`src/rtl/vga_timing_pkg.sv`:
```
// Shared timing constants, coordinate type and helpers for the VGA timing
// generator. Totals and sync window bounds are computed by constant
// functions so every instance derives them the same way from its own
// parameter set.
package vga_timing_pkg;

  typedef logic [9:0] coord_t;

  // Counters are 10 bits wide, so neither total may exceed this.
  localparam int unsigned COORD_LIMIT    = 1024;
  localparam int unsigned MAX_SYNC_DELAY = 4;

  // 640x480 @ 60 Hz with a 25 MHz pixel clock.
  localparam int unsigned DEF_H_VISIBLE = 640;
  localparam int unsigned DEF_H_FP      = 16;
  localparam int unsigned DEF_H_SYNC    = 96;
  localparam int unsigned DEF_H_BP      = 48;
  localparam int unsigned DEF_V_VISIBLE = 480;
  localparam int unsigned DEF_V_FP      = 10;
  localparam int unsigned DEF_V_SYNC    = 2;
  localparam int unsigned DEF_V_BP      = 33;

  function automatic int unsigned timing_total(input int unsigned visible,
                                               input int unsigned fp,
                                               input int unsigned sync,
                                               input int unsigned bp);
    return visible + fp + sync + bp;
  endfunction

  // First count at which sync is asserted.
  function automatic int unsigned sync_start(input int unsigned visible,
                                             input int unsigned fp);
    return visible + fp;
  endfunction

  // First count after the sync pulse (exclusive upper bound).
  function automatic int unsigned sync_end(input int unsigned visible,
                                           input int unsigned fp,
                                           input int unsigned sync);
    return visible + fp + sync;
  endfunction

endpackage

```
`src/rtl/vga_timing_gen_sync_delay.sv`:
```
// sync_delay_line: 2-bit shift register carrying {hs, vs}.
// Always contains one output flop; DEPTH adds further stages on top of it,
// so the output lags the input by DEPTH+1 clock edges.
// Ports:
//   clk_i  - clock
//   rst_ni - asynchronous active-low reset; loads RST_VAL into every stage
//   d_i    - undelayed {hs, vs}
//   q_o    - delayed {hs, vs}
module sync_delay_line #(
  parameter int unsigned DEPTH   = 1,
  parameter logic [1:0]  RST_VAL = 2'b11
) (
  input  logic       clk_i,
  input  logic       rst_ni,
  input  logic [1:0] d_i,
  output logic [1:0] q_o
);

  logic [1:0] stage_q [DEPTH+1];

  always_ff @(posedge clk_i or negedge rst_ni) begin
    if (!rst_ni) begin
      for (int unsigned i = 0; i <= DEPTH; i++) begin
        stage_q[i] <= RST_VAL;
      end
    end else begin
      stage_q[0] <= d_i;
      for (int unsigned i = 1; i <= DEPTH; i++) begin
        stage_q[i] <= stage_q[i-1];
      end
    end
  end

  assign q_o = stage_q[DEPTH];

endmodule

```
`src/rtl/vga_timing_gen.sv`:
```
// vga_timing_gen: pixel scan counter and sync generator.
// Ports:
//   vga_clk     - pixel clock, one pixel per cycle
//   reset_n     - asynchronous active-low reset
//   DrawX       - horizontal count, 0..H_TOTAL-1
//   DrawY       - vertical count, 0..V_TOTAL-1
//   blank       - 1 while DrawX/DrawY address a visible pixel
//   hs, vs      - sync outputs, lagging DrawX/DrawY by SYNC_DELAY cycles
//   line_start  - pulse while DrawX==0
//   frame_start - pulse while DrawX==0 and DrawY==0
//   frame_count - completed-frame counter, wraps at 16 bits
// All outputs are registered. Qualifiers are decoded from the next-state
// counter values so they describe the pixel shown on DrawX/DrawY.
module vga_timing_gen
  import vga_timing_pkg::*;
#(
  parameter int unsigned H_VISIBLE   = DEF_H_VISIBLE,
  parameter int unsigned H_FP        = DEF_H_FP,
  parameter int unsigned H_SYNC      = DEF_H_SYNC,
  parameter int unsigned H_BP        = DEF_H_BP,
  parameter int unsigned V_VISIBLE   = DEF_V_VISIBLE,
  parameter int unsigned V_FP        = DEF_V_FP,
  parameter int unsigned V_SYNC      = DEF_V_SYNC,
  parameter int unsigned V_BP        = DEF_V_BP,
  parameter int unsigned SYNC_DELAY  = 1,
  parameter logic        SYNC_ACTIVE = 1'b0
) (
  input  logic        vga_clk,
  input  logic        reset_n,
  output logic [9:0]  DrawX,
  output logic [9:0]  DrawY,
  output logic        blank,
  output logic        hs,
  output logic        vs,
  output logic        line_start,
  output logic        frame_start,
  output logic [15:0] frame_count
);

  localparam int unsigned H_TOTAL = timing_total(H_VISIBLE, H_FP, H_SYNC, H_BP);
  localparam int unsigned V_TOTAL = timing_total(V_VISIBLE, V_FP, V_SYNC, V_BP);

  if (H_TOTAL > COORD_LIMIT || V_TOTAL > COORD_LIMIT ||
      SYNC_DELAY > MAX_SYNC_DELAY) begin : g_param_check
    $error("vga_timing_gen: totals must be <= 1024 and SYNC_DELAY <= 4");
  end

  localparam coord_t H_LAST = coord_t'(H_TOTAL - 1);
  localparam coord_t V_LAST = coord_t'(V_TOTAL - 1);

  // 11-bit bounds so a bound of exactly 1024 does not alias to 0.
  localparam logic [10:0] H_VIS_B   = 11'(H_VISIBLE);
  localparam logic [10:0] V_VIS_B   = 11'(V_VISIBLE);
  localparam logic [10:0] HS_START  = 11'(sync_start(H_VISIBLE, H_FP));
  localparam logic [10:0] HS_END    = 11'(sync_end(H_VISIBLE, H_FP, H_SYNC));
  localparam logic [10:0] VS_START  = 11'(sync_start(V_VISIBLE, V_FP));
  localparam logic [10:0] VS_END    = 11'(sync_end(V_VISIBLE, V_FP, V_SYNC));
  localparam logic [1:0]  SYNC_IDLE = {2{~SYNC_ACTIVE}};

  coord_t      hc_q, hc_d;
  coord_t      vc_q, vc_d;
  logic        run_q;
  logic        blank_q, blank_d;
  logic        line_start_q, line_start_d;
  logic        frame_start_q, frame_start_d;
  logic [15:0] frame_count_q;
  logic        hs_raw, vs_raw;
  logic [1:0]  sync_q;

  // run_q is clear for the first edge after reset: that edge loads pixel
  // (0,0) with its strobes instead of advancing, so the first visible
  // cycle is the frame origin.
  always_comb begin
    hc_d = '0;
    vc_d = '0;
    if (run_q) begin
      if (hc_q == H_LAST) begin
        hc_d = '0;
        vc_d = (vc_q == V_LAST) ? '0 : vc_q + coord_t'(1);
      end else begin
        hc_d = hc_q + coord_t'(1);
        vc_d = vc_q;
      end
    end
  end

  always_comb begin
    blank_d       = ({1'b0, hc_d} < H_VIS_B) && ({1'b0, vc_d} < V_VIS_B);
    line_start_d  = (hc_d == '0);
    frame_start_d = (hc_d == '0) && (vc_d == '0);
    hs_raw = (({1'b0, hc_d} >= HS_START) && ({1'b0, hc_d} < HS_END))
             ? SYNC_ACTIVE : ~SYNC_ACTIVE;
    vs_raw = (({1'b0, vc_d} >= VS_START) && ({1'b0, vc_d} < VS_END))
             ? SYNC_ACTIVE : ~SYNC_ACTIVE;
  end

  always_ff @(posedge vga_clk or negedge reset_n) begin
    if (!reset_n) begin
      run_q         <= 1'b0;
      hc_q          <= '0;
      vc_q          <= '0;
      blank_q       <= 1'b0;
      line_start_q  <= 1'b0;
      frame_start_q <= 1'b0;
      frame_count_q <= '0;
    end else begin
      run_q         <= 1'b1;
      hc_q          <= hc_d;
      vc_q          <= vc_d;
      blank_q       <= blank_d;
      line_start_q  <= line_start_d;
      frame_start_q <= frame_start_d;
      // The origin strobe from the first edge is not a completed frame.
      if (run_q && frame_start_d) begin
        frame_count_q <= frame_count_q + 16'd1;
      end
    end
  end

  sync_delay_line #(
    .DEPTH   (SYNC_DELAY),
    .RST_VAL (SYNC_IDLE)
  ) u_sync_delay (
    .clk_i  (vga_clk),
    .rst_ni (reset_n),
    .d_i    ({hs_raw, vs_raw}),
    .q_o    (sync_q)
  );

  assign DrawX       = hc_q;
  assign DrawY       = vc_q;
  assign blank       = blank_q;
  assign line_start  = line_start_q;
  assign frame_start = frame_start_q;
  assign frame_count = frame_count_q;
  assign hs          = sync_q[1];
  assign vs          = sync_q[0];

endmodule
```
`config.mk`:
```
export PLATFORM = ihp-sg13g2
export DESIGN_NAME = vga_timing_gen
export DESIGN_NICKNAME = d
export VERILOG_FILES = /design/src/rtl/vga_timing_pkg.sv /design/src/rtl/vga_timing_gen_sync_delay.sv /design/src/rtl/vga_timing_gen.sv
export SDC_FILE = /design/constraint.sdc
export NUM_CORES = 1
export LEC_CHECK = 0
export BUFFER_PORTS_ARGS = -buffer_cell sg13g2_buf_2
export CAP_MARGIN = 20
export CELL_PAD_IN_SITES_DETAIL_PLACEMENT = 1
export CELL_PAD_IN_SITES_GLOBAL_PLACEMENT = 1
export CORE_MARGIN = 20
export CORE_UTILIZATION = 46
export CTS_BUF_LIST = sg13g2_buf_2 sg13g2_buf_4 sg13g2_buf_8
export CTS_CLUSTER_DIAMETER = 50
export DETAILED_ROUTE_END_ITERATION = 8
export GPL_ROUTABILITY_DRIVEN = 1
export PLACE_DENSITY = 0.83
export SYNTH_ARGS = -nofsm -noshare
export SYNTH_HDL_FRONTEND = slang
export SYNTH_SLANG_ARGS = --single-unit
```
`constraint.sdc`:
```
create_clock -name vga_clk -period 2.1 [get_ports vga_clk]
set_clock_uncertainty 0.1 [all_clocks]
set_input_delay 0.21 -clock vga_clk [delete_from_list [all_inputs] [get_ports vga_clk]]
set_output_delay 0.21 -clock vga_clk [all_outputs]
set_load 0.005 [all_outputs]
```
Word-level counts from Yosys, hierarchy flattened. Index checks and enable logic that the tools add are counted. W data, S select, Z words.

Bits of input ports: 2. Flip-flop bits (word level): 44. Output and inout port bits: 41.

Add/sub/neg operators: 3. Equal/unequal tests: 2. Multiplexer cells: 7. Reductions and logical operators: 7. $lt $le $gt $ge: 6.

Operators by type and width (number): $mux W10 (5); $add A10 B1 Y10 const B (2); $eq A10 B10 Y1 const B (2); $logic_not A10 Y1 (2); $lt A10 B10 Y1 const B (2); $lt A10 B9 Y1 const B (2); $add A16 B1 Y16 const B (1); $ge A10 B10 Y1 const B (1); $ge A10 B9 Y1 const B (1); $logic_and A1 B1 Y1 (5); $mux W1 (2).

Logic depth before layout (Yosys ltp). Gate-level depths: netlist of run 1.

Depth in word-level cells: 7. Gate-level depth with buffers: 10.

Modules after synthesis. Synthesis of run 1 repeated with hierarchy kept, for this count alone.

Cell total of the unflattened synthesis: 230. Area total of the unflattened synthesis: 4067.8 um2.

Modules (own cells, without submodules): vga_timing_gen (instances 1, area each 3828.3 um2, seq. area each 1959.6 um2, cells an instance 220); sync_delay_line (instances 1, area each 239.5 um2, seq. area each 196.0 um2, cells an instance 10).

Least setup slack after synthesis of run 1. OpenSTA, ideal clock, no wires.

Kind: register to register. Start point: reg hc_q[0] (netlist: DrawX[0]). End point: reg frame_count_q[7] (netlist: frame_count[7]). Stages on the path, launching flop included: 9. Setup time: 0.124 ns. Slack: 0.210 ns. Data arrival time: 1.666 ns. Cell sequence: dfrbpq_1 > nand4_1 > nor4_2 > a21oi_1 > nor4_1 > nand4_1 > buf_4 > nor4_1 > xor2_1.

Longest elaborated chain between the ends: 6. Elaborated cells on any way between the ends: 10. Those cells by class: 1 x add/sub; 1 x eq/ne; 4 x mux; 4 x reduce/logical.

RTL lines: start: declaration (line vga_timing_gen.sv:60) `coord_t hc_q, hc_d;`; start signal: assignment (line vga_timing_gen.sv:100) `hc_q <= '0;`; start signal: assignment (line vga_timing_gen.sv:108) `hc_q <= hc_d;`; $add A10 B1 Y10 or $eq A10 B10 Y1 (tied branches) (line vga_timing_gen.sv:81, vga_timing_gen.sv:77); $mux W10 (line vga_timing_gen.sv:77) `if (hc_q == H_LAST) begin`; $mux W10 (line vga_timing_gen.sv:76) `if (run_q) begin`; $logic_not A10 Y1 (line vga_timing_gen.sv:90) `frame_start_d = (hc_d == '0) && (vc_d == '0);`; $logic_and A1 B1 Y1 (*) (line vga_timing_gen.sv:90); $logic_and A1 B1 Y1 (*) (line vga_timing_gen.sv:114) `if (run_q && frame_start_d) begin`; end signal: assignment (line vga_timing_gen.sv:115) `frame_count_q <= frame_count_q + 16'd1;`; end: declaration (line vga_timing_gen.sv:66) `logic [15:0] frame_count_q;`.

Mark *: on every way between the ends. The rest lies on a longest branch, timed or not. A chain may end at the register's enable or synchronous reset.

Worst setup path after layout of run 1.
Start point: reg hc_q[6] (netlist: DrawX[6]). End point: reg frame_count_q[7] (netlist: frame_count[7]).

Same word-level chain as after synthesis.

==> impl_metrics.csv, run 1 <==
group,metric,value,unit
clock_network,cts_hold_buf,0,
detailed_routing,wl_metal3,3.70,mm
placed_design,routabilityCongestion,0.494,
critical_path,worstSetupStartpointType,"flop",
clock_network,cts-buffers-inserted,9,
cells_and_area,diodes,0,
synth,synth.avg_cell_area,18.0,um^2
critical_path,reg2reg_from,"DrawX[6]",
global_routing,first_global_vias,2061,
pwr,p_leak,217,nW
sta,period_share,94.1,%
sta,tns,0,ns
sta,rsz0062_at_grt,"no",
clock_network,clk_pin_slew,0.04,ns
floorplan,die_y,135,um
placed_design,placed_cells,300,
sta,tightest_slew,0.283,ns
sta,hold_viol,0,
synth,syn_area,4170,um^2
detailed_routing,routedLengthmetal2,4.84,mm
sta,max_freq,506,MHz
sta,slew_headroom,88.7,%
floorplan,initial_utilization,48.6,%
cells_and_area,fin_area,4960,um^2
synth,yosys_warnings,1,
floorplan,die_w,135,um
floorplan,ioPinCount,43,
hold_path,hp-class,"in -> async",
detailed_routing,via_count,1945,
critical_path,cp.arrival,1.98,ns
cells_and_area,drive_gt1_share,26.7,%
critical_path,crit_path_frequent_cell,"buf_2",
global_routing,grt_first_pass_wirelength,13.4,mm
floorplan,rows,24,
synth,synth_cells,232,
sta,slew_viol_final,0,
detailed_routing,drt-initial-drc-count,55,
detailed_routing,post_drt_via_cell_ratio,6.17,
detailed_routing,wirelength,8.74,mm
critical_path,critical_path_class,"reg -> reg",
synth,synthDistinctLibCells,34,
detailed_routing,wl_per_cell,27.7,um
placed_design,dp.final_hpwl,6.73,mm
placed_design,placedInstanceArea,4720,um^2
synth,syn-num-nets,234,
pwr,vdd.ir_drop.worst,3890,uV
synth,synthTopCellsByArea,"dfrbpq_1 (52%), xor2_1 (6.3%), nor2_1 (4.0%)",
synth,synth_seq_cells,44,
critical_path,cp_slowest_cell,"or3_2",
cells_and_area,final_cells,315,
clock_network,cts_tree,"done",
floorplan,core-area,8580,um^2
global_routing,grt.total_usage,6.77,%
clock_network,worstSkewPairLatency,0.23,ns
critical_path,cp_cell_sequence,"or3_2 -> nor4_2 -> buf_2 -> a21oi_1 -> a221oi_1 -> nand4_1 -> buf_2 -> nor4_1 -> xor2_1",
run,maxCapViolations,0,
clock_network,clockRootBuffer,"buf_4",
cells_and_area,final_nets,315,
floorplan,nWellTaps,0,
detailed_routing,metal4_wirelength,185,um
synth,synth-main-ff-cell,"dfrbpq_1",
detailed_routing,ant_nets,0,
run_status,status,"complete, no violations",
floorplan,die_area,18300,um^2
clock_network,h-tree-depth,3,
critical_path,crit_fanout,7,
critical_path,cp.required,2.10,ns
synth,post-synth-top-area-cell,"dfrbpq_1",
sta,final.min_clock_period,1.98,ns
placed_design,port_buffers,42,
cells_and_area,area_growth,19.1,%
global_routing,antenna_found_initial,0,
cells_and_area,fill_cells,575,
global_routing,grt_max_degree,9,
pwr,powerDensity,348,nW/um^2
critical_path,critPathLaunch,"DrawX[6]",
clock_network,cts.sinks,44,
sta,whs,0.0935,ns
synth,synth-seq-area-share,51.7,%
clock_network,clock_path_buffers,2,
synth,synth_top_area_share,51.7,%
detailed_routing,route.detailed.drc,0,
detailed_routing,drt_first_pass_iters,4,
sta,drv_fanout,0,
sta,finalSetupViolations,0,
global_routing,overflow,0,
critical_path,critPathCaptureType,"flop",
critical_path,crit_path_max_incr_delay,0.25,ns
## layout make-up
class	count	area (um^2)	area share, %
Clock buffer	9	131	2.63
Timing Repair Buffer	76	657	13.2
Tie cell	1	7.26	0.146
Multi-Input combinational cell	163	1890	38.0
Inverter	18	98.0	1.98
Clock inverter	4	21.8	0.439
Sequential cell	44	2160	43.5
## worst paths after layout
path                                  endpoint  slack (ns)  cells past startpoint
min                            frame_count[10]        0.09                      1
max                             frame_count[7]        0.12                      9
max reg2reg                     frame_count[7]        0.12                      9
max in group asynchronous             DrawY[6]        1.28                      3
min reg2reg                u_sync_delay.q_o[0]        0.10                      0
min in group vga_clk       u_sync_delay.q_o[0]        0.10                      0
## cell usage after synthesis (3+ instances only)
cell,n
a21o_1,3
a21oi_1,5
a221oi_1,3
and2_1,6
and4_1,3
and4_2,3
dfrbpq_1,44
inv_1,18
nand2_1,14
nand3_1,10
nand4_1,11
nor2_1,23
nor3_1,11
nor3_2,8
nor4_1,11
nor4_2,3
o21ai_1,4
or2_1,3
xnor2_1,10
xor2_1,18
## metrics by stage
stage                     power (mW)  setup slack, ns  utilization (%)
final                           1.73            0.124             57.8
after global routing            1.79          0.00310             57.8
after CTS                       1.74        -0.000848             56.9
after detailed placement        1.39          0.00310             55.0
after floorplan                 1.31            0.210                -
after global placement          1.38           0.0673             55.0
## cells by family (layout without fill, tap and decap cells)
family / Yosys count / in the layout / share of synthesized area [%]
other cells: 1 / 1 / 0.174
buf+inv: 24 / 107 / 4.22
simple gates: 116 / 116 / 28.4
flops: 44 / 44 / 51.7
mux: 4 / 4 / 1.83
xor+xnor: 28 / 28 / 9.76
compound gates: 15 / 15 / 3.92
## cells in the final DEF (no fill, tap or decap), types with 3 or more instances in the layout
cell / n
xnor2_1: 10
nor4_2: 8
and4_1: 3
a21o_1: 3
and4_2: 3
and2_1: 6
or2_1: 3
a221oi_1: 3
o21ai_1: 4
nand2_1: 13
inv_1: 22
nand4_1: 11
nor3_1: 11
buf_2: 46
nand3_1: 10
nor3_2: 8
nor2_1: 23
nor4_1: 6
a21oi_1: 5
dfrbpq_1: 42
buf_4: 12
xor2_1: 18
buf_1: 27
## worst max-delay path: cells and delay by family, from the launching register on
kind | cells | cell delay (ns)
xor gates and xnor gates | 1 | 0.16
buffers and inverters | 2 | 0.30
DFF | 1 | 0.23
AOI/OAI and AO/OA | 2 | 0.26
and+or+nand+nor | 4 | 0.79
## registers in the layout, summed over array words and instances, names as in the netlist
signal	cells
frame_start	1
DrawX	10
frame_count	16
line_start	1
DrawY	10
u_sync_delay.q_o	2
run_q	1
blank	1
u_sync_delay.stage_q	2
## report_power, final
group          internal, mW  switching (mW)
Combinational        0.0625          0.0763
Sequential             1.20          0.0364
Clock                 0.163           0.187
Total                  1.43           0.300
## routing by layer
metal,vias up,GRT usage [%],part of all wire (%)
Metal5,-,0,0.17
Metal4,2,0,2.1
Metal1,1007,-,-
Metal3,32,10.0,42
Metal2,904,18.0,55
## timing repair
item | 4_1_cts | 5_1_grt
endpoints found under the setup margin | 1 | 17
hold endpoints to repair | 0 | 0
setup buffers | 0 | 2
resized for setup | 1 | 12
pin swaps | 0 | 2
Power figures use the tool's default switching activity.
==> inputs of run 2 (changes only) <==
--- a/config.mk
+++ b/config.mk
@@ -16,6 +16,7 @@
 export DETAILED_ROUTE_END_ITERATION = 8
 export GPL_ROUTABILITY_DRIVEN = 1
 export PLACE_DENSITY = 0.83
+export SETUP_SLACK_MARGIN = 0.15
 export SYNTH_ARGS = -nofsm -noshare
 export SYNTH_HDL_FRONTEND = slang
 export SYNTH_SLANG_ARGS = --single-unit
==> run 2 against run 1 <==
  * Core utilization increased by 3.3 points
  * Routed wire length rose by 7.4%
  * Via count rose by 6.9%
  * Cell count is 7.9% higher
  * First-iteration DRC count grew 95%
  * Combinational power rose by 3%
  * Critical path type unchanged
==> impl_metrics.csv, run 2 (synthesis gave the netlist of run 1 again) <==
group,metric,value,unit
run_status,status,"complete, no violations",
pwr,p_clk_share,20.3,%
floorplan,initial_utilization,48.6,%
pwr,p_leak,199,nW
clock_network,worstSkewPairLatency,0.23,ns
clock_network,clock_path_buffers,2,
critical_path,reg2reg_from,"DrawX[6]",
detailed_routing,wl_per_cell,27.6,um
critical_path,r2r_slack,0.21,ns
sta,slew_viol_final,0,
cells_and_area,diodes,0,
clock_network,cts_tree,"done",
pwr,seq_power_share,71.5,%
global_routing,grt_first_pass_wirelength,13.9,mm
detailed_routing,drt-initial-drc-count,107,
critical_path,critPathLaunch,"DrawX[6]",
placed_design,placedInstanceArea,4720,um^2
cells_and_area,multi_input_area,1960,um^2
clock_network,clk_pin_slew,0.05,ns
floorplan,rows,24,
critical_path,cp_cell_sequence,"or3_2 -> buf_1 -> nor4_2 -> xor2_1 -> a221oi_1 -> nand4_1 -> buf_4 -> buf_8 -> nor4_2 -> xor2_1",
sta,tns,0,ns
critical_path,critPathCaptureType,"flop",
cells_and_area,drive_gt1_share,30.3,%
cells_and_area,mostFrequentLayoutCells,"buf_2 (50), buf_1 (48), dfrbpq_1 (35)",
pwr,p_comb_share,8.3,%
sta,hold_viol,0,
global_routing,grt_max_degree,9,
clock_network,h-tree-depth,3,
critical_path,cp.required,2.12,ns
floorplan,die_w,135,um
placed_design,port_buffers,42,
clock_network,cts-buffers-inserted,9,
critical_path,worstSetupStartpointType,"flop",
critical_path,cp.arrival,1.90,ns
sta,finalWorstSetupSlack,0.211,ns
cells_and_area,seqCellArea,2170,um^2
floorplan,die_y,135,um
detailed_routing,drt_first_pass_iters,4,
cells_and_area,largest_reg_flops,16,
cells_and_area,fill_cells,573,
critical_path,r2r_end,"frame_count[15]",
critical_path,critPathCapture,"frame_count[15]",
sta,final.min_clock_period,1.89,ns
detailed_routing,ant_nets,0,
pwr,vdd.ir_drop.worst,5940,uV
critical_path,crit_fanout,8,
cells_and_area,fin_area,5240,um^2
pwr,internal_power,1.43,mW
floorplan,nWellTaps,0,
cells_and_area,final_nets,340,
critical_path,cp_slowest_cell,"or3_2",
sta,rsz0062_at_grt,"yes",
sta,tightest_slew,0.284,ns
cells_and_area,mostFrequentLayoutCell,"buf_2",
clock_network,cts.sinks,44,
critical_path,worst-r2r-cell-count,10,
floorplan,core-area,8580,um^2
detailed_routing,post_drt_via_cell_ratio,6.11,
placed_design,place_ws,0.00310,ns
global_routing,first_global_vias,2096,
global_routing,grt.total_usage,6.99,%
run,maxCapViolations,0,
global_routing,overflow,0,
hold_path,hp-class,"in -> async",
placed_design,routabilityCongestion,0.494,
pwr,powerDensity,331,nW/um^2
pwr,p_switching,303,uW
detailed_routing,route.detailed.drc,0,
pwr,power,1.73,mW
sta,max_freq,529,MHz
global_routing,antenna_found_initial,0,
cells_and_area,area_growth,25.8,%
critical_path,critical_path_class,"reg -> reg",
sta,drv_fanout,0,
pwr,p_sw_share,17.4,%
floorplan,ioPinCount,43,
floorplan,die_area,18300,um^2
sta,period_share,90.0,%
detailed_routing,via_count,2079,
sta,finalSetupViolations,0,
clock_network,clockRootBuffer,"buf_4",
sta,slew_headroom,88.7,%
detailed_routing,wirelength,9.39,mm
placed_design,dp.final_hpwl,6.73,mm
critical_path,crit_path_max_incr_delay,0.22,ns
## run 2: changes by cell type in the layout (fill, tap and decap cells not counted), moves of 4 or more
| cell | change |
|---|---|
| dfrbpq_2 | +7 |
| nor4_1 | -5 |
| dfrbpq_1 | -7 |
| buf_1 | +21 |
| buf_2 | +4 |
| nor4_2 | +5 |
## run 2: through the flow
stage / util, % / hold slack [ns] / std cells
2_1_floorplan: - / 0.0836 / 232
3_3_place_gp: 55.0 / 0.0853 / 300
3_5_place_dp: 55.0 / 0.0868 / 300
4_1_cts: 58.1 / 0.0845 / 320
5_1_grt: 61.1 / 0.0714 / 340
6_report: 61.1 / 0.0933 / 340
## run 2: timing repair
| action | in CTS | in global routing |
|---|---|---|
| gates resized for setup | 10 | 24 |
| pin swaps | 5 | 16 |
| setup endpoints to repair | 15 | 17 |
| gates cloned | 0 | 0 |
| setup buffers | 7 | 20 |
| hold buffers | 0 | 0 |
## run 2: layout make-up
class	instances	share of cell area, %
timing repair buffer	101	16.3
tie	1	0.139
clock inverter	4	0.416
clock buffer	9	2.49
sequential	44	41.4
multi-input combinational	163	37.3
inverter	18	1.87
## run 2: worst min-delay path by stage
stage,startpoint,end
after floorplan,u_sync_delay.stage_q[2],u_sync_delay.q_o[0]
after global placement,u_sync_delay.stage_q[3],u_sync_delay.q_o[1]
after detailed placement,u_sync_delay.stage_q[2],u_sync_delay.q_o[0]
after CTS,reset_n,frame_count[10]
after global routing,reset_n,frame_count[10]
final,reset_n,frame_count[10]
## run 2: worst max-delay path: cells and delay by family (launching register included)
family / cells / cell delay [ns]
and+or+nand+nor: 4 / 0.69
buffers and inverters: 3 / 0.32
xor gates and xnor gates: 2 / 0.26
DFF: 1 / 0.20
AOI/OAI and AO/OA: 1 / 0.20
## run 2: routing by layer
layer | routed length [um] | track usage, %
Metal5 | 0 | 0
Metal4 | 269 | 0.105
Metal3 | 3900 | 10.3
Metal2 | 5210 | 18.6
## run 2: power groups by stage
stage / clock [mW] / sequential, mW / combinational, mW
after floorplan: 0 / 1.25 / 0.0614
after global placement: 0 / 1.25 / 0.132
after detailed placement: 0 / 1.25 / 0.138
after CTS: 0.361 / 1.24 / 0.142
after global routing: 0.391 / 1.24 / 0.161
final: 0.351 / 1.24 / 0.143
